$ cat src/rtl/ej32_pkg.sv
// ej32_pkg: shared definitions for the eJ32 stack CPU core.
//   - Width macros U8 / U32 / IU used for byte, word and interpreter-unit values.
//   - Default memory width and stack depths.
//   - opcode_t: the JVM byte encodings the core understands.
//   - Sign-extension helpers used by the immediate and load paths.
`ifndef EJ32_PKG_SV
`define EJ32_PKG_SV

`define U8  logic [7:0]
`define U32 logic [31:0]
`define IU  logic [31:0]

package ej32_pkg;

    localparam int ASZ_DEF = 17;   // memory address width
    localparam int DSZ_DEF = 64;   // data-stack depth
    localparam int RSZ_DEF = 32;   // return-stack depth

    typedef enum logic [7:0] {
        op_nop           = 8'h00,
        op_iconst_m1     = 8'h02,
        op_iconst_0      = 8'h03,
        op_iconst_1      = 8'h04,
        op_iconst_2      = 8'h05,
        op_iconst_3      = 8'h06,
        op_iconst_4      = 8'h07,
        op_iconst_5      = 8'h08,
        op_bipush        = 8'h10,
        op_sipush        = 8'h11,
        op_iaload        = 8'h2E,
        op_iastore       = 8'h4F,
        op_pop           = 8'h57,
        op_dup           = 8'h59,
        op_swap          = 8'h5F,
        op_iadd          = 8'h60,
        op_isub          = 8'h64,
        op_ineg          = 8'h74,
        op_iand          = 8'h7E,
        op_ior           = 8'h80,
        op_ixor          = 8'h82,
        op_ifeq          = 8'h99,
        op_goto          = 8'hA7,
        op_return        = 8'hB1,
        op_invokevirtual = 8'hB6,
        op_err           = 8'hFF
    } opcode_t;

    // Sign-extend a byte to a 32-bit stack word.
    function automatic logic [31:0] sext8(input logic [7:0] b);
        return {{24{b[7]}}, b};
    endfunction

    // Sign-extend a halfword to a 32-bit stack word.
    function automatic logic [31:0] sext16(input logic [15:0] h);
        return {{16{h[15]}}, h};
    endfunction

endpackage

`endif

$ cat src/rtl/ej32_stack.sv
// ej32_stack: LIFO storage RAM with one synchronous write port and one
// combinational read port. The pointer arithmetic lives in the CPU; this
// block only stores words. Contents are not reset.
//   clk    in  : clock, rising edge
//   i_we   in  : write enable
//   i_wa   in  : write address
//   i_wd   in  : write data
//   i_ra   in  : read address
//   o_rd   out : mem[i_ra], combinational
module ej32_stack #(
    parameter int DEPTH = 64,
    parameter int WIDTH = 32
) (
    input  logic                     clk,
    input  logic                     i_we,
    input  logic [$clog2(DEPTH)-1:0] i_wa,
    input  logic [WIDTH-1:0]         i_wd,
    input  logic [$clog2(DEPTH)-1:0] i_ra,
    output logic [WIDTH-1:0]         o_rd
);

    logic [WIDTH-1:0] r_mem [DEPTH];

    // Single write port; storage has no reset.
    always_ff @(posedge clk) begin
        if (i_we) begin
            r_mem[i_wa] <= i_wd;
        end
    end

    assign o_rd = r_mem[i_ra];

endmodule

$ cat src/rtl/ej32_cpu.sv
// ej32_cpu: single-clock eJ32 stack CPU executing a JVM-bytecode subset.
// The core reads one byte per cycle from a synchronous byte memory: the
// address driven on mem_a_o is sampled at the edge and the byte appears on
// mem_d_i during the following cycle. In phase 0 mem_d_i is always the
// opcode at p; multi-phase instructions keep p at the opcode address until
// their final phase and latch the opcode into code.
//   clk       in  : clock, rising edge
//   rst       in  : synchronous active-high reset
//   mem_a_o   out : next memory address (combinational)
//   mem_d_i   in  : memory byte read at the previous edge
//   mem_d_o   out : write byte
//   mem_we_o  out : write strobe, paired with mem_a_o
//   p_o       out : program counter
//   code_o    out : latched opcode
//   phase_o   out : instruction phase
//   t_o, s_o  out : top and next-on-stack
//   sp_o      out : data-stack pointer
//   rp_o      out : return-stack pointer
//   r_o       out : top of return stack
module ej32_cpu
    import ej32_pkg::*;
#(
    parameter int ASZ = ASZ_DEF,
    parameter int DSZ = DSZ_DEF,
    parameter int RSZ = RSZ_DEF
) (
    input  logic                   clk,
    input  logic                   rst,
    output logic [ASZ-1:0]         mem_a_o,
    input  logic [7:0]             mem_d_i,
    output logic [7:0]             mem_d_o,
    output logic                   mem_we_o,
    output logic [ASZ-1:0]         p_o,
    output logic [7:0]             code_o,
    output logic [2:0]             phase_o,
    output logic [31:0]            t_o,
    output logic [31:0]            s_o,
    output logic [$clog2(DSZ)-1:0] sp_o,
    output logic [$clog2(RSZ)-1:0] rp_o,
    output logic [ASZ-1:0]         r_o
);

    localparam int SPW = $clog2(DSZ);
    localparam int RPW = $clog2(RSZ);

    localparam logic [ASZ-1:0] P_ONE   = ASZ'(2'd1);
    localparam logic [ASZ-1:0] P_TWO   = ASZ'(2'd2);
    localparam logic [ASZ-1:0] P_THREE = ASZ'(2'd3);
    localparam logic [SPW-1:0] SP_ONE  = SPW'(1'b1);
    localparam logic [RPW-1:0] RP_ONE  = RPW'(1'b1);

    // Architectural state
    logic [ASZ-1:0] r_p;
    logic [2:0]     r_phase;
    `U8             r_code;
    `U32            r_t;
    logic [SPW-1:0] r_sp;
    logic [RPW-1:0] r_rp;
    logic [23:0]    r_n;        // immediate / load byte shifter

    // Next-state and datapath wires
    logic [ASZ-1:0] w_p_nxt;
    logic [2:0]     w_phase_nxt;
    logic [7:0]     w_code_nxt;
    logic [31:0]    w_t_nxt;
    logic [SPW-1:0] w_sp_nxt;
    logic [RPW-1:0] w_rp_nxt;
    logic [23:0]    w_n_nxt;
    logic [7:0]     w_op;
    logic [15:0]    w_imm16;
    logic [ASZ-1:0] w_ta;
    logic [ASZ-1:0] w_br;
    logic [ASZ-1:0] w_call;
    logic [ASZ-1:0] w_a;
    logic           w_we;
    logic [7:0]     w_dout;
    logic           w_ds_we;
    logic [SPW-1:0] w_ds_wa;
    logic [31:0]    w_ds_wd;
    `IU             w_s;
    logic           w_rs_we;
    logic [RPW-1:0] w_rs_wa;
    logic [ASZ-1:0] w_rs_wd;
    logic [ASZ-1:0] w_r;

    ej32_stack #(.DEPTH(DSZ), .WIDTH(32)) u_dstk (
        .clk  (clk),
        .i_we (w_ds_we & ~rst),
        .i_wa (w_ds_wa),
        .i_wd (w_ds_wd),
        .i_ra (r_sp),
        .o_rd (w_s)
    );

    ej32_stack #(.DEPTH(RSZ), .WIDTH(ASZ)) u_rstk (
        .clk  (clk),
        .i_we (w_rs_we & ~rst),
        .i_wa (w_rs_wa),
        .i_wd (w_rs_wd),
        .i_ra (r_rp),
        .o_rd (w_r)
    );

    // Decode, phase sequencing, ALU and memory-address selection.
    always_comb begin
        // In phase 0 the opcode is still on the memory bus; later it is held.
        w_op        = (r_phase == 3'd0) ? mem_d_i : r_code;
        w_imm16     = {r_n[7:0], mem_d_i};
        w_ta        = r_t[ASZ-1:0] + ASZ'(r_phase);
        // Branch offsets are relative to the opcode address, which p still holds.
        w_br        = r_p + {{(ASZ-16){w_imm16[15]}}, w_imm16};
        w_call      = {{(ASZ-16){1'b0}}, w_imm16};
        w_p_nxt     = r_p;
        w_phase_nxt = 3'd0;
        w_code_nxt  = w_op;
        w_t_nxt     = r_t;
        w_sp_nxt    = r_sp;
        w_rp_nxt    = r_rp;
        w_n_nxt     = (r_phase == 3'd0) ? r_n : {r_n[15:0], mem_d_i};
        w_a         = r_p + P_ONE;
        w_we        = 1'b0;
        w_dout      = 8'h00;
        w_ds_we     = 1'b0;
        w_ds_wa     = r_sp + SP_ONE;
        w_ds_wd     = r_t;
        w_rs_we     = 1'b0;
        w_rs_wa     = r_rp + RP_ONE;
        w_rs_wd     = r_p + P_THREE;

        case (w_op)
            op_iconst_m1, op_iconst_0, op_iconst_1, op_iconst_2,
            op_iconst_3, op_iconst_4, op_iconst_5: begin
                w_p_nxt  = r_p + P_ONE;
                w_ds_we  = 1'b1;
                w_sp_nxt = r_sp + SP_ONE;
                w_t_nxt  = sext8(w_op - 8'd3);
            end
            op_dup: begin
                w_p_nxt  = r_p + P_ONE;
                w_ds_we  = 1'b1;
                w_sp_nxt = r_sp + SP_ONE;
            end
            op_pop: begin
                w_p_nxt  = r_p + P_ONE;
                w_t_nxt  = w_s;
                w_sp_nxt = r_sp - SP_ONE;
            end
            op_swap: begin
                w_p_nxt = r_p + P_ONE;
                w_ds_we = 1'b1;
                w_ds_wa = r_sp;
                w_t_nxt = w_s;
            end
            op_iadd, op_isub, op_iand, op_ior, op_ixor: begin
                w_p_nxt  = r_p + P_ONE;
                w_sp_nxt = r_sp - SP_ONE;
                case (w_op)
                    op_iadd: w_t_nxt = w_s + r_t;
                    op_isub: w_t_nxt = w_s - r_t;
                    op_iand: w_t_nxt = w_s & r_t;
                    op_ior:  w_t_nxt = w_s | r_t;
                    op_ixor: w_t_nxt = w_s ^ r_t;
                    default: w_t_nxt = r_t;
                endcase
            end
            op_ineg: begin
                w_p_nxt = r_p + P_ONE;
                w_t_nxt = 32'd0 - r_t;
            end
            op_bipush: begin
                case (r_phase)
                    3'd0: w_phase_nxt = 3'd1;
                    3'd1: begin
                        w_p_nxt  = r_p + P_TWO;
                        w_a      = r_p + P_TWO;
                        w_ds_we  = 1'b1;
                        w_sp_nxt = r_sp + SP_ONE;
                        w_t_nxt  = sext8(mem_d_i);
                    end
                    default: w_phase_nxt = 3'd0;
                endcase
            end
            op_sipush, op_goto, op_ifeq, op_invokevirtual: begin
                case (r_phase)
                    3'd0: w_phase_nxt = 3'd1;
                    3'd1: begin
                        w_phase_nxt = 3'd2;
                        w_a         = r_p + P_TWO;
                    end
                    3'd2: begin
                        case (w_op)
                            op_sipush: begin
                                w_p_nxt  = r_p + P_THREE;
                                w_a      = r_p + P_THREE;
                                w_ds_we  = 1'b1;
                                w_sp_nxt = r_sp + SP_ONE;
                                w_t_nxt  = sext16(w_imm16);
                            end
                            op_goto: begin
                                w_p_nxt = w_br;
                                w_a     = w_br;
                            end
                            op_ifeq: begin
                                w_t_nxt  = w_s;
                                w_sp_nxt = r_sp - SP_ONE;
                                if (r_t == 32'd0) begin
                                    w_p_nxt = w_br;
                                    w_a     = w_br;
                                end else begin
                                    w_p_nxt = r_p + P_THREE;
                                    w_a     = r_p + P_THREE;
                                end
                            end
                            op_invokevirtual: begin
                                w_rs_we  = 1'b1;
                                w_rp_nxt = r_rp + RP_ONE;
                                w_p_nxt  = w_call;
                                w_a      = w_call;
                            end
                            default: begin
                                w_p_nxt = r_p + P_THREE;
                                w_a     = r_p + P_THREE;
                            end
                        endcase
                    end
                    default: w_phase_nxt = 3'd0;
                endcase
            end
            op_return: begin
                w_p_nxt  = w_r;
                w_a      = w_r;
                w_rp_nxt = r_rp - RP_ONE;
            end
            op_iaload: begin
                // Bytes arrive one cycle after their address; the shifter
                // gathers the first three, the fourth comes straight off the bus.
                case (r_phase)
                    3'd0, 3'd1, 3'd2, 3'd3: begin
                        w_a         = w_ta;
                        w_phase_nxt = r_phase + 3'd1;
                    end
                    3'd4: begin
                        w_t_nxt = {r_n, mem_d_i};
                        w_p_nxt = r_p + P_ONE;
                    end
                    default: w_phase_nxt = 3'd0;
                endcase
            end
            op_iastore: begin
                case (r_phase)
                    3'd0, 3'd1, 3'd2, 3'd3: begin
                        w_a         = w_ta;
                        w_we        = 1'b1;
                        w_phase_nxt = r_phase + 3'd1;
                        case (r_phase)
                            3'd0:    w_dout = w_s[31:24];
                            3'd1:    w_dout = w_s[23:16];
                            3'd2:    w_dout = w_s[15:8];
                            default: w_dout = w_s[7:0];
                        endcase
                        // Address is dropped after the last byte is sent.
                        if (r_phase == 3'd3) begin
                            w_t_nxt  = w_s;
                            w_sp_nxt = r_sp - SP_ONE;
                        end else begin
                            w_t_nxt  = r_t;
                            w_sp_nxt = r_sp;
                        end
                    end
                    3'd4: begin
                        w_t_nxt  = w_s;
                        w_sp_nxt = r_sp - SP_ONE;
                        w_p_nxt  = r_p + P_ONE;
                    end
                    default: w_phase_nxt = 3'd0;
                endcase
            end
            default: begin
                // nop and every unimplemented opcode
                w_p_nxt = r_p + P_ONE;
            end
        endcase
    end

    // Architectural register update with synchronous reset.
    always_ff @(posedge clk) begin
        if (rst) begin
            r_p     <= {ASZ{1'b0}};
            r_phase <= 3'd0;
            r_code  <= 8'h00;
            r_t     <= 32'd0;
            r_sp    <= {SPW{1'b0}};
            r_rp    <= {RPW{1'b0}};
            r_n     <= 24'd0;
        end else begin
            r_p     <= w_p_nxt;
            r_phase <= w_phase_nxt;
            r_code  <= w_code_nxt;
            r_t     <= w_t_nxt;
            r_sp    <= w_sp_nxt;
            r_rp    <= w_rp_nxt;
            r_n     <= w_n_nxt;
        end
    end

    // Reset forces address 0 so the memory presents opcode 0 on release.
    assign mem_a_o  = rst ? {ASZ{1'b0}} : w_a;
    assign mem_we_o = w_we & ~rst;
    assign mem_d_o  = rst ? 8'h00 : w_dout;

    assign p_o     = r_p;
    assign code_o  = r_code;
    assign phase_o = r_phase;
    assign t_o     = r_t;
    assign s_o     = w_s;
    assign sp_o    = r_sp;
    assign rp_o    = r_rp;
    assign r_o     = w_r;

endmodule

$ cat config.mk
export PLATFORM = asap7
export DESIGN_NAME = ej32_cpu
export DESIGN_NICKNAME = d
export VERILOG_FILES = /design/src/rtl/ej32_pkg.sv /design/src/rtl/ej32_stack.sv /design/src/rtl/ej32_cpu.sv
export SDC_FILE = /design/constraint.sdc
export NUM_CORES = 2
export LEC_CHECK = 0
export ABC_AREA = 1
export ABC_CLOCK_PERIOD_IN_PS = 910
export BUFFER_PORTS_ARGS = -buffer_cell BUFx2_ASAP7_75t_R
export CORE_MARGIN = 2
export CORE_UTILIZATION = 25
export CORNER = BC
export DETAILED_ROUTE_END_ITERATION = 7
export HOLD_SLACK_MARGIN = 3.0
export PLACE_DENSITY_LB_ADDON = 0.2
export SLEW_MARGIN = 20
export SYNTH_ARGS = -nofsm -noshare
export SYNTH_HDL_FRONTEND = slang
export SYNTH_SLANG_ARGS = --single-unit
$ cat constraint.sdc
# times in ps, capacitances in fF
create_clock -name clk -period 910 [get_ports clk]
set_clock_uncertainty 10 [all_clocks]
set_input_delay 273 -clock clk [delete_from_list [all_inputs] [get_ports clk]]
set_output_delay 273 -clock clk [all_outputs]
set_load 2 [all_outputs]
$ cat asap7_excerpts/config.mk
# From asap7/config.mk (excerpt)
# A value set with ?= is a default, which the design's own settings replace.
export DONT_USE_CELLS          = *x1p*_ASAP7* *xp*_ASAP7*
export DONT_USE_CELLS          += SDF* ICG*
export IO_PLACER_H             ?= M4
export IO_PLACER_V             ?= M5
export MIN_ROUTING_LAYER       ?= M2
export MIN_CLK_ROUTING_LAYER   ?= M4
export MAX_ROUTING_LAYER       ?= M7
$ cat asap7_excerpts/tech.lef
# From asap7/lef/asap7_tech_1x_201209.lef (excerpt)
LAYER M2
  TYPE ROUTING ;
  DIRECTION HORIZONTAL ;
  WIDTH 0.018 ;
  PITCH 0.045 0.036 ;
END M2
LAYER M3
  TYPE ROUTING ;
  DIRECTION VERTICAL ;
  PITCH 0.036 ;
  WIDTH 0.018 ;
END M3
LAYER M4
  TYPE ROUTING ;
  DIRECTION HORIZONTAL ;
  PITCH 0.048 ;
  WIDTH 0.024 ;
END M4
LAYER M5
  TYPE ROUTING ;
  DIRECTION VERTICAL ;
  PITCH 0.048 ;
  WIDTH 0.024 ;
END M5
LAYER M6
  TYPE ROUTING ;
  DIRECTION HORIZONTAL ;
  PITCH 0.064 ;
  WIDTH 0.032 ;
END M6
LAYER M7
  TYPE ROUTING ;
  DIRECTION VERTICAL ;
  PITCH 0.064 ;
  WIDTH 0.032 ;
  TYPE ROUTING ;
  DIRECTION VERTICAL ;
END M7
# From asap7/lef/asap7sc7p5t_28_R_1x_220121a.lef (excerpt)
SITE asap7sc7p5t
  CLASS CORE ;
  SIZE 0.054 BY 0.270 ;
END asap7sc7p5t
$ cat asap7_excerpts/setRC.tcl
# From asap7/setRC.tcl (excerpt)
# kohm/um and fF/um, for estimates until the routed wires are extracted.
set_layer_rc -layer M2 -resistance 4.62311E-02 -capacitance 1.84542E-01
set_layer_rc -layer M3 -resistance 3.63251E-02 -capacitance 1.53955E-01
set_layer_rc -layer M4 -resistance 2.03083E-02 -capacitance 1.89434E-01
set_layer_rc -layer M5 -resistance 1.93005E-02 -capacitance 1.71593E-01
set_layer_rc -layer M6 -resistance 1.18619E-02 -capacitance 1.76146E-01
set_layer_rc -layer M7 -resistance 1.25311E-02 -capacitance 1.47030E-01
set_wire_rc -signal -resistance 3.23151E-02 -capacitance 1.73323E-01
set_wire_rc -clock -resistance 5.13971E-02 -capacitance 1.44549E-01
$ cat asap7_excerpts/cells.lib
/* Parts of the Liberty data used for synthesis and timing (excerpt, values as in the source). It
   holds, for a selection of cell families, the type with the most instances after synthesis. Some
   cells of the worst setup path after synthesis are included. Delay tables are given for some arcs
   of that path, cut to the rows and columns near its slews and loads. Where several tables fit an
   arc's edges, the slowest sets its delay; tables that set no delay on this path are left out.
   Further tables are examples, with their first few index points only. All files have the units and
   conditions of the first. Everything else is left out. */
/* asap7/lib/NLDM/asap7sc7p5t_AO_RVT_FF_nldm_211120.lib.gz */
library (asap7sc7p5t_AO_RVT_FF_nldm_211120) {
  delay_model : table_lookup;
  capacitive_load_unit (1,ff);
  leakage_power_unit : "1pW";
  time_unit : "1ps";
  voltage_unit : "1V";
  input_threshold_pct_fall : 50;
  input_threshold_pct_rise : 50;
  nom_temperature : 0;
  nom_voltage : 0.77;
  output_threshold_pct_fall : 50;
  output_threshold_pct_rise : 50;
  slew_lower_threshold_pct_fall : 10;
  slew_lower_threshold_pct_rise : 10;
  slew_upper_threshold_pct_fall : 90;
  slew_upper_threshold_pct_rise : 90;
  operating_conditions (PVT_0P77V_0C) {
    process : 1;
    temperature : 0;
    voltage : 0.77;
  }
  lu_table_template (delay_template_7x7_x1) {
    variable_1 : input_net_transition;
    variable_2 : total_output_net_capacitance;
  }
  cell (AO21x1_ASAP7_75t_R) {
    area : 0.08748;
    leakage_power () {
      value : 82.0151;
    }
    pin (Y) {
      direction : output;
      function : "(A1 * A2) + (B)";
      timing () {
        related_pin : "A2";
        timing_sense : positive_unate;
        timing_type : combinational;
        cell_rise (delay_template_7x7_x1) {
          index_1 ("10, 20, 40");
          index_2 ("0.72, 1.44");
          values ( \
            "13.773, 16.0403", \
            "15.9433, 18.2661", \
            "18.6427, 20.9522" \
          );
        }
      }
    }
    pin (A1) {
      direction : input;
      capacitance : 0.620008;
      rise_capacitance : 0.620008;
      fall_capacitance : 0.611597;
    }
    pin (A2) {
      direction : input;
      capacitance : 0.634173;
      rise_capacitance : 0.634173;
      fall_capacitance : 0.634001;
    }
    pin (B) {
      direction : input;
      capacitance : 0.634463;
      rise_capacitance : 0.626818;
      fall_capacitance : 0.634463;
    }
  }
}
/* asap7/lib/NLDM/asap7sc7p5t_INVBUF_RVT_FF_nldm_220122.lib.gz */
library (asap7sc7p5t_INVBUF_RVT_FF_nldm_211120) {
  lu_table_template (delay_template_7x7_x1) {
    variable_1 : input_net_transition;
    variable_2 : total_output_net_capacitance;
  }
  cell (BUFx2_ASAP7_75t_R) {
    area : 0.0729;
    leakage_power () {
      value : 86.9786;
    }
    pin (Y) {
      direction : output;
      function : "A";
    }
    pin (A) {
      direction : input;
      capacitance : 0.577042;
      rise_capacitance : 0.577042;
      fall_capacitance : 0.576706;
    }
  }
  cell (INVx1_ASAP7_75t_R) {
    area : 0.04374;
    pin (Y) {
      direction : output;
      function : "!A";
      timing () {
        related_pin : "A";
        timing_sense : negative_unate;
        timing_type : combinational;
        cell_rise (delay_template_7x7_x1) {
          index_1 ("10, 20, 40");
          index_2 ("2.88, 5.76");
          values ( \
            "12.5882, 20.1878", \
            "16.0743, 23.6779", \
            "21.4407, 30.6086" \
          );
        }
      }
    }
    pin (A) {
      direction : input;
      capacitance : 0.683716;
      rise_capacitance : 0.683678;
      fall_capacitance : 0.683716;
    }
  }
}
/* asap7/lib/NLDM/asap7sc7p5t_OA_RVT_FF_nldm_211120.lib.gz */
library (asap7sc7p5t_OA_RVT_FF_nldm_211120) {
  lu_table_template (delay_template_7x7_x1) {
    variable_1 : input_net_transition;
    variable_2 : total_output_net_capacitance;
  }
  cell (OA211x2_ASAP7_75t_R) {
    area : 0.11664;
    pin (Y) {
      direction : output;
      function : "(A1 * B * C) + (A2 * B * C)";
      timing () {
        related_pin : "B";
        timing_sense : positive_unate;
        timing_type : combinational;
        when : "(A1 * A2 * C)";
        cell_fall (delay_template_7x7_x1) {
          index_1 ("10, 20, 40");
          index_2 ("1.44, 2.88");
          values ( \
            "27.1545, 30.0301", \
            "30.2822, 33.1619", \
            "37.2423, 40.0897" \
          );
        }
      }
    }
    pin (A1) {
      direction : input;
      capacitance : 0.541166;
      rise_capacitance : 0.536639;
      fall_capacitance : 0.541166;
    }
    pin (A2) {
      direction : input;
      capacitance : 0.570419;
      rise_capacitance : 0.570067;
      fall_capacitance : 0.570419;
    }
    pin (B) {
      direction : input;
      capacitance : 0.437017;
      rise_capacitance : 0.437017;
      fall_capacitance : 0.430291;
    }
    pin (C) {
      direction : input;
      capacitance : 0.447261;
      rise_capacitance : 0.447261;
      fall_capacitance : 0.439142;
    }
  }
}
/* asap7/lib/NLDM/asap7sc7p5t_SIMPLE_RVT_FF_nldm_211120.lib.gz */
library (asap7sc7p5t_SIMPLE_RVT_FF_nldm_250407) {
  lu_table_template (delay_template_7x7) {
    variable_1 : input_net_transition;
    variable_2 : total_output_net_capacitance;
  }
  cell (AND2x2_ASAP7_75t_R) {
    area : 0.08748;
    pin (Y) {
      direction : output;
      function : "(A * B)";
      timing () {
        related_pin : "A";
        timing_sense : positive_unate;
        timing_type : combinational;
        cell_fall (delay_template_7x7) {
          index_1 ("10, 20");
          index_2 ("1.44, 2.88");
          values ( \
            "16.4898, 18.7461", \
            "19.8157, 22.0731" \
          );
        }
      }
    }
    pin (A) {
      direction : input;
      capacitance : 0.565527;
      rise_capacitance : 0.565527;
      fall_capacitance : 0.554236;
    }
    pin (B) {
      direction : input;
      capacitance : 0.577011;
      rise_capacitance : 0.576139;
      fall_capacitance : 0.577011;
    }
  }
  cell (NAND2x1_ASAP7_75t_R) {
    area : 0.08748;
    cell_leakage_power : 73.0228;
    leakage_power () {
      value : 73.0228;
    }
    pin (Y) {
      direction : output;
      function : "(!A) + (!B)";
    }
    pin (A) {
      direction : input;
      capacitance : 1.07898;
      rise_capacitance : 1.07898;
      fall_capacitance : 1.04531;
    }
    pin (B) {
      direction : input;
      capacitance : 1.08055;
      rise_capacitance : 1.07894;
      fall_capacitance : 1.08055;
    }
  }
  cell (NOR2x1_ASAP7_75t_R) {
    area : 0.08748;
    cell_leakage_power : 45.8729;
    leakage_power () {
      value : 45.8729;
    }
    pin (Y) {
      direction : output;
      function : "(!A * !B)";
      timing () {
        related_pin : "A";
        timing_sense : negative_unate;
        timing_type : combinational;
        cell_rise (delay_template_7x7) {
          index_1 ("10, 20, 40");
          index_2 ("5.76, 11.52, 23.04");
          values ( \
            "21.2394, 35.9857, 65.4102", \
            "23.694, 38.4751, 67.9067", \
            "28.227, 43.2802, 72.8003" \
          );
        }
      }
    }
    pin (A) {
      direction : input;
      capacitance : 1.08944;
      rise_capacitance : 1.05275;
      fall_capacitance : 1.08944;
    }
    pin (B) {
      direction : input;
      capacitance : 1.10419;
      rise_capacitance : 1.10419;
      fall_capacitance : 1.10223;
    }
  }
}
/* asap7/lib/NLDM/asap7sc7p5t_SEQ_RVT_FF_nldm_220123.lib */
library (asap7sc7p5t_SEQ_RVT_FF_nldm_220123) {
  power_lut_template (passive_power_template_7x1) {
    variable_1 : input_transition_time;
  }
  cell (DFFHQNx1_ASAP7_75t_R) {
    area : 0.2916;
    leakage_power () {
      value : 150.698;
    }
    pin (QN) {
      direction : output;
      function : "IQN";
    }
    pin (CLK) {
      direction : input;
      capacitance : 0.52201;
      rise_capacitance : 0.517449;
      fall_capacitance : 0.52201;
      internal_power () {
        when : "(!D * !QN)";
        fall_power (passive_power_template_7x1) {
          index_1 ("5, 10, 20");
          values ( \
            "0.729938, 0.724046, 0.718802" \
          );
        }
      }
    }
    pin (D) {
      direction : input;
      capacitance : 0.62135;
      rise_capacitance : 0.62135;
      fall_capacitance : 0.619256;
    }
    ff (IQN,IQNN) {
      clocked_on : "CLK";
      next_state : "!D";
    }
  }
}
# Cells and area after synthesis, for the excerpt's cell types
# synth_cell_usage
cell_type,count,area_um2
AO21x1,3220,281.686
NOR2x1,2934,256.666
DFFHQNx1,2698,786.737
NAND2x1,1357,118.710
BUFx2,1178,85.876
INVx1,968,42.340
AND2x2,265,23.182
OA211x2,59,6.882
other types (39),4241,484.945
all cells,16920,2087.025

# Slew, load and delay along the worst setup path after synthesis
# Ideal clock, no wire load.
# synth_path_start
path_kind,input to output
port_arrival_ps,273.0
# synth_arcs
cell_type,arc,edge_in_out,input_transition_ps,load_cap_fF,arc_delay_ps,out_arrival_ps
BUFx2,A -> Y,fall -> fall,0.0,5.37,17.3,290.3
OAI21x1,A1 -> Y,fall -> rise,16.3,6.29,25.5,315.8
NOR2x1,B -> Y,rise -> fall,42.2,1.72,15.8,331.6
AND2x4,A -> Y,fall -> fall,18.7,5.21,20.7,352.3
AND2x2,A -> Y,fall -> fall,10.2,1.19,16.1,368.4
BUFx2,A -> Y,fall -> fall,6.7,9.46,24.4,392.8
NOR2x1,A -> Y,fall -> rise,26.2,5.81,25.2,418.1
NOR2x1,B -> Y,rise -> fall,38.9,5.94,28.7,446.7
INVx1,A -> Y,fall -> rise,36.4,4.85,26.6,473.3
AO21x1,A2 -> Y,rise -> rise,35.8,0.61,17.7,491.0
AND4x1,C -> Y,rise -> rise,7.9,1.38,24.3,515.3
OAI21x1,B -> Y,rise -> fall,14.7,0.43,7.9,523.2
OA211x2,B -> Y,fall -> fall,10.7,2.00,28.5,551.7
# synth_capture
t_arrival_ps,551.7
t_required_ps,627.0
path_slack_ps,75.3

==> tab_implementation.tex <==
\begin{tabular}{lr}
\hline
Metric & Value \\
\hline
\multicolumn{2}{l}{\textbf{Detailed routing}} \\
\quad Routed wire length & slightly below 70 mm \\
\quad M2 layer wirelength in the final routing & roughly 31 mm \\
\quad Mean number of vias per cell & approximately 8.4 \\
\quad Iteration count of the initial detailed-routing pass & 5 \\
\quad Post-detailed-route DRC marker count & 0 \\
\quad Sum of M4 wire segment lengths after detailed routing & 4.55 mm \\
\quad Amount of wire on M3 after detailed routing & about 32 mm \\
\quad Overall via count from detail\_route & 148k \\
\quad Count of nets left with antenna violations after detail routing & 0 \\
\quad Average wire per standard cell & 3.85 um \\
\quad Starting DRT DRC Count & 2,502 \\
\multicolumn{2}{l}{\textbf{Place}} \\
\quad Post-detailed-placement half-perimeter wirelength & 45.5 mm \\
\quad Last weighted congestion value of the routability-driven placer & 0.590 \\
\quad Cell area after placement & 2080 um\^{}2 \\
\quad Post-placement setup slack & 10.0 ps \\
\quad Buffers on Ports & around 160 \\
\multicolumn{2}{l}{\textbf{Global routing}} \\
\quad Maximum number of pins on one net before global-route repair & around 110 \\
\quad Global-route wire length before repair & about 90 mm \\
\quad Number of global-route vias before repair & between 100k and 150k \\
\quad Gr ovfl total & 0 \\
\quad Overall routing resource usage & between 8 and 9\% \\
\multicolumn{2}{l}{\textbf{Synth}} \\
\quad Share of synthesized cell area in and, or, nand and nor gates & about 22\% \\
\quad Synth Register Bits & about 2.7k \\
\quad Synthesized netlist cell count & between 15k and 20k \\
\quad Fraction of registers with async set or reset after synthesis & 0\% \\
\quad Total nets after synthesis & 16.9k \\
\quad Sequential cell area fraction in the yosys report & between 30\% and 40\% \\
\quad Yosys warns & 1 \\
\quad Synth unique cells & 47 \\
\quad Area share of xor/xnor cells in the synthesized design & between 1 and 1.5\% \\
\quad Area share of fa/ha/maj cells after synthesis & less than 1\% \\
\quad Combinational family with the most area after synthesis & compound AO/OA/AOI/OAI gates \\
\quad Per-instance average area after synthesis & approximately 0.12 um\^{}2 \\
\quad Combined area of all synthesized cells & between 2000 and 2500 um\^{}2 \\
\quad Synth Flop Type & DFFHQNx1\_ASAP7\_75t\_R \\
\quad Area fraction in compound gates after synthesis & 32.0\% \\
\multicolumn{2}{l}{\textbf{Die}} \\
\quad Number of top-level pins & around 160 \\
\quad Initial core utilization & 25.1\% \\
\quad Die span in x & 95.4 um \\
\quad Standard-cell rows & about 340 \\
\quad Core Box Area & approximately 8300 um\^{}2 \\
\quad Area enclosed by the die boundary & 9090 um\^{}2 \\
\quad Die Ht & around 95 um \\
\multicolumn{2}{l}{\textbf{STA}} \\
\quad Worst slew margin & 14.2\% \\
\quad Max Transition Viols Final & 0 \\
\quad Fin crit share & just under 100\% \\
\quad Achievable clock frequency & between 1000 and 1500 MHz \\
\quad Setup repair after global routing missed its margin & false \\
\quad Sum of negative setup slack & 0 ps \\
\quad Final setup violation count & 0 \\
\quad Period minus WS final & 902 ps \\
\quad Worst Setup Slack, final & 8.47 ps \\
\quad Actual slew at the worst max-slew pin & 275 ps \\
\quad Hold Fails Final Rpt & 0 \\
\multicolumn{2}{l}{\textbf{Critical path}} \\
\quad Highest fanout seen on the critical path & 15 \\
\quad Worst path top cell family by delay & simple AND/OR/NAND/NOR gates \\
\quad Worst setup startpoint & mem\_d\_i[1] \\
\quad Largest incremental delay on the critical path & 38 ps \\
\quad R2R Path Start & phase\_o[2]\$\_SDFF\_PP0\_ \\
\quad Critical-path cell list & BUFx2, INVx1, OAI21x1, NAND2x1, OR4x1, NAND2x1, NOR2x1, INVx1, NAND2x1, AO32x1, AO21x1, AOI22x1, AO21x1, AOI21x1, BUFx2 \\
\quad CP max-delay cell & OR4x1\_ASAP7\_75t\_R \\
\quad Worst path buffer plus inverter count & 4 \\
\quad Depth of the most critical reg-to-reg path & 16 \\
\quad Most used cell, CP & NAND2x1\_ASAP7\_75t\_R \\
\quad Startpoint types & input port \\
\quad Category of the critical setup timing path & in2out \\
\quad Endpoint kind of the worst setup timing path & output port \\
\quad Arrival time at the worst endpoint & 619 ps \\
\quad Logic depth of the worst path, buffers included & 15 \\
\quad Crit path required time & between 600 and 700 ps \\
\multicolumn{2}{l}{\textbf{Final layout}} \\
\quad Util after Layout & between 20\% and 30\% \\
\quad Number of inserted filler cells in the final layout & approximately 37k \\
\quad Design Area, Final & about 2200 um\^{}2 \\
\quad Area added between synthesis and finish & 4.04\% \\
\quad Proportion of layout cells with a drive suffix above 1 & $\sim$17\% \\
\quad Number of nets at the end of the flow & around 16k \\
\quad Antenna fix cells & 0 \\
\multicolumn{2}{l}{\textbf{Power and ir drop}} \\
\quad Clock network fraction of design power & 38.9\% \\
\quad Share of power burned in combinational logic & about a fifth \\
\quad Pleak & around 1500 nW \\
\quad Fraction of power spent switching nets & 29.9\% \\
\quad Internal power & around 8.3 mW \\
\quad Power Dens Cells & roughly 5400 nW/um\^{}2 \\
\quad Overall power & 11.8 mW \\
\quad Maximum ir drop on the vdd rail & 0.00301 V \\
\quad Sw Pwr & between 3 and 4 mW \\
\quad Proportion of power drawn by flip-flops and latches & between 30\% and 40\% \\
\multicolumn{2}{l}{\textbf{Clock network}} \\
\quad Root buf cell & BUFx24\_ASAP7\_75t\_R \\
\quad Buffers from clock root to sink, at most & 4 \\
\quad Num CTS Buffers & approximately 160 \\
\quad CTS sink cnt & approximately 2.7k \\
\quad Clock tree from TritonCTS & done \\
\quad Clock latency of the later-clocked register in the worst-skew pair & about 120 ps \\
\quad Clock-pin slew reported for the worst setup and hold paths after clock tree synthesis & around 14 ps \\
\quad H-tree depth reported by CTS & 4 \\
\multicolumn{2}{l}{\textbf{Worst hold path}} \\
\quad Startpoint of the lowest-slack hold path & r\_n[22]\$\_SDFFE\_PP0N\_ \\
\quad Count of cells along the worst hold path & 1 \\
\quad Type of the worst min-delay path & reg2reg \\
\multicolumn{2}{l}{\textbf{Flow run}} \\
\quad Number of max-capacitance violations reported & 0 \\
\multicolumn{2}{l}{\textbf{Status}} \\
\quad Outcome & finished, final reports clean \\
\hline
\end{tabular}
==> power groups by stage <==
stage	clock network [mW]	registers (mW)	logic (mW)
detailed placement	0	4.84	2.51
finish	4.59	4.68	2.52
global route	4.77	4.68	2.62
floorplan	0	4.81	2.03
global placement	0	4.84	2.51
CTS	4.65	4.68	2.52
==> per-stage QoR <==
stage | hold WS (ps) | cells
after floorplan | 24.6 | 16900
after global placement | 28.8 | 17300
after detailed placement | 28.6 | 17300
after CTS | 29.5 | 17600
after global routing | 30.8 | 17600
final | 30.4 | 17600
==> sequential cells by signal, indices dropped and copies added (netlist names), named ones only <==
name	flops
u_rstk.r_mem	544
r_n	24
u_dstk.r_mem	2048
t_o	32
code_o	8
phase_o	3
p_o	17
rp_o	5
sp_o	6
==> final timing paths <==
kind,slack [ps],end
min reg2reg,30,r_n[22]$_SDFFE_PP0N_
min,30,r_n[22]$_SDFFE_PP0N_
max,8,mem_a_o[8]
max reg2reg,245,u_dstk.r_mem[14][16]$_DFFE_PP_
==> area by class of cell <==
| type | instances | area [um^2] | area share [%] |
|---|---|---|---|
| clock buffers | 245 | 84.8 | 3.90 |
| clock inverters | 39 | 5.34 | 0.246 |
| inverters | 989 | 44.7 | 2.06 |
| multi-input cells | 11800 | 1140 | 52.7 |
| flip-flops and latches | 2698 | 787 | 36.2 |
| well taps | 1182 | 34.5 | 1.59 |
| repair buffers | 729 | 71.7 | 3.30 |
==> cells by family after synthesis <==
kind of cell / Yosys count
adders and majority gates: 7
xor gates and xnor gates: 140
and+or+nand+nor: 5014
AOI/OAI and AO/OA: 6600
buffers and inverters: 2461
DFF: 2698
==> worst register-to-register path, stage delays in order (launching register included) <==
cell and delay (ps):
DFFHQNx2_ASAP7_75t_R 69, NAND2x2_ASAP7_75t_R 21, INVx2_ASAP7_75t_R 15, NAND2x2_ASAP7_75t_R 42, OAI21x1_ASAP7_75t_R 36, NAND2x1_ASAP7_75t_R 31, NOR2x1_ASAP7_75t_R 25, AND3x1_ASAP7_75t_R 41
INVx2_ASAP7_75t_R 23, AND2x2_ASAP7_75t_R 17, AO21x1_ASAP7_75t_R 33, INVx1_ASAP7_75t_R 23, OR4x1_ASAP7_75t_R 74, NOR2x2_ASAP7_75t_R 111, BUFx3_ASAP7_75t_R 52, NOR2x1_ASAP7_75t_R 20
AO21x1_ASAP7_75t_R 17
==> routing by layer <==
metal,vias to the layer above,track usage (%),part of all wire (%)
M4,512,1.89,6.7
M5,2,1.02,1.8
M1,54500,-,-
M3,6021,16.9,47
M7,-,0,0
M6,0,0,0.025
M2,86500,21.7,45
==> synthesized netlist by cell type (109+ instances only) <==
library cell | count | area share (%)
BUFx3_ASAP7_75t_R | 238 | 1.0
NAND2x1_ASAP7_75t_R | 1357 | 5.7
XOR2x2_ASAP7_75t_R | 117 | 0.90
AOI21x1_ASAP7_75t_R | 1128 | 6.3
INVx1_ASAP7_75t_R | 968 | 2.0
NOR2x1_ASAP7_75t_R | 2934 | 12
BUFx2_ASAP7_75t_R | 1178 | 4.1
AO21x1_ASAP7_75t_R | 3220 | 13
DFFHQNx1_ASAP7_75t_R | 2698 | 38
OA21x2_ASAP7_75t_R | 1062 | 5.2
AND2x2_ASAP7_75t_R | 265 | 1.1
OAI21x1_ASAP7_75t_R | 938 | 5.2
AND3x1_ASAP7_75t_R | 109 | 0.46
==> placed cells by master, fill, tap and decap left out, types with 7 or more instances in the layout <==
cell type	Yosys	layout
AND2x2_ASAP7_75t_R	265	265
AOI21x1_ASAP7_75t_R	1128	1128
OA211x2_ASAP7_75t_R	59	59
BUFx3_ASAP7_75t_R	238	417
OR2x2_ASAP7_75t_R	108	108
AOI22x1_ASAP7_75t_R	18	18
AOI221x1_ASAP7_75t_R	17	17
NAND3x1_ASAP7_75t_R	97	97
AOI211x1_ASAP7_75t_R	61	61
BUFx6f_ASAP7_75t_R	12	148
XOR2x2_ASAP7_75t_R	117	117
NAND2x2_ASAP7_75t_R	24	25
OA21x2_ASAP7_75t_R	1062	1062
INVx5_ASAP7_75t_R	0	8
BUFx4f_ASAP7_75t_R	2	33
OR3x1_ASAP7_75t_R	8	8
NOR2x1_ASAP7_75t_R	2934	2934
INVx2_ASAP7_75t_R	19	52
NOR3x1_ASAP7_75t_R	14	14
AO32x1_ASAP7_75t_R	51	51
AO22x1_ASAP7_75t_R	8	8
DFFHQNx1_ASAP7_75t_R	2698	2686
OR4x1_ASAP7_75t_R	13	13
AND4x1_ASAP7_75t_R	15	15
DFFHQNx3_ASAP7_75t_R	0	7
OA22x2_ASAP7_75t_R	8	8
BUFx12_ASAP7_75t_R	0	25
AND3x1_ASAP7_75t_R	109	108
BUFx24_ASAP7_75t_R	0	169
NAND2x1_ASAP7_75t_R	1357	1357
AO221x1_ASAP7_75t_R	26	26
OAI21x1_ASAP7_75t_R	938	938
INVx1_ASAP7_75t_R	968	926
BUFx2_ASAP7_75t_R	1178	174
XNOR2x2_ASAP7_75t_R	20	20
INVx3_ASAP7_75t_R	1	25
AO21x1_ASAP7_75t_R	3220	3220
NOR2x2_ASAP7_75t_R	58	58
==> timing repair <==
item                       in CTS  in global routing
setup endpoints to repair      24                  5
setup buffers                  10                  0
hold buffers                    0                  0
gates resized for setup        15                  3
cloned                          1                  0
pin swaps                       1                  0
(Power assumes the default switching activity.)
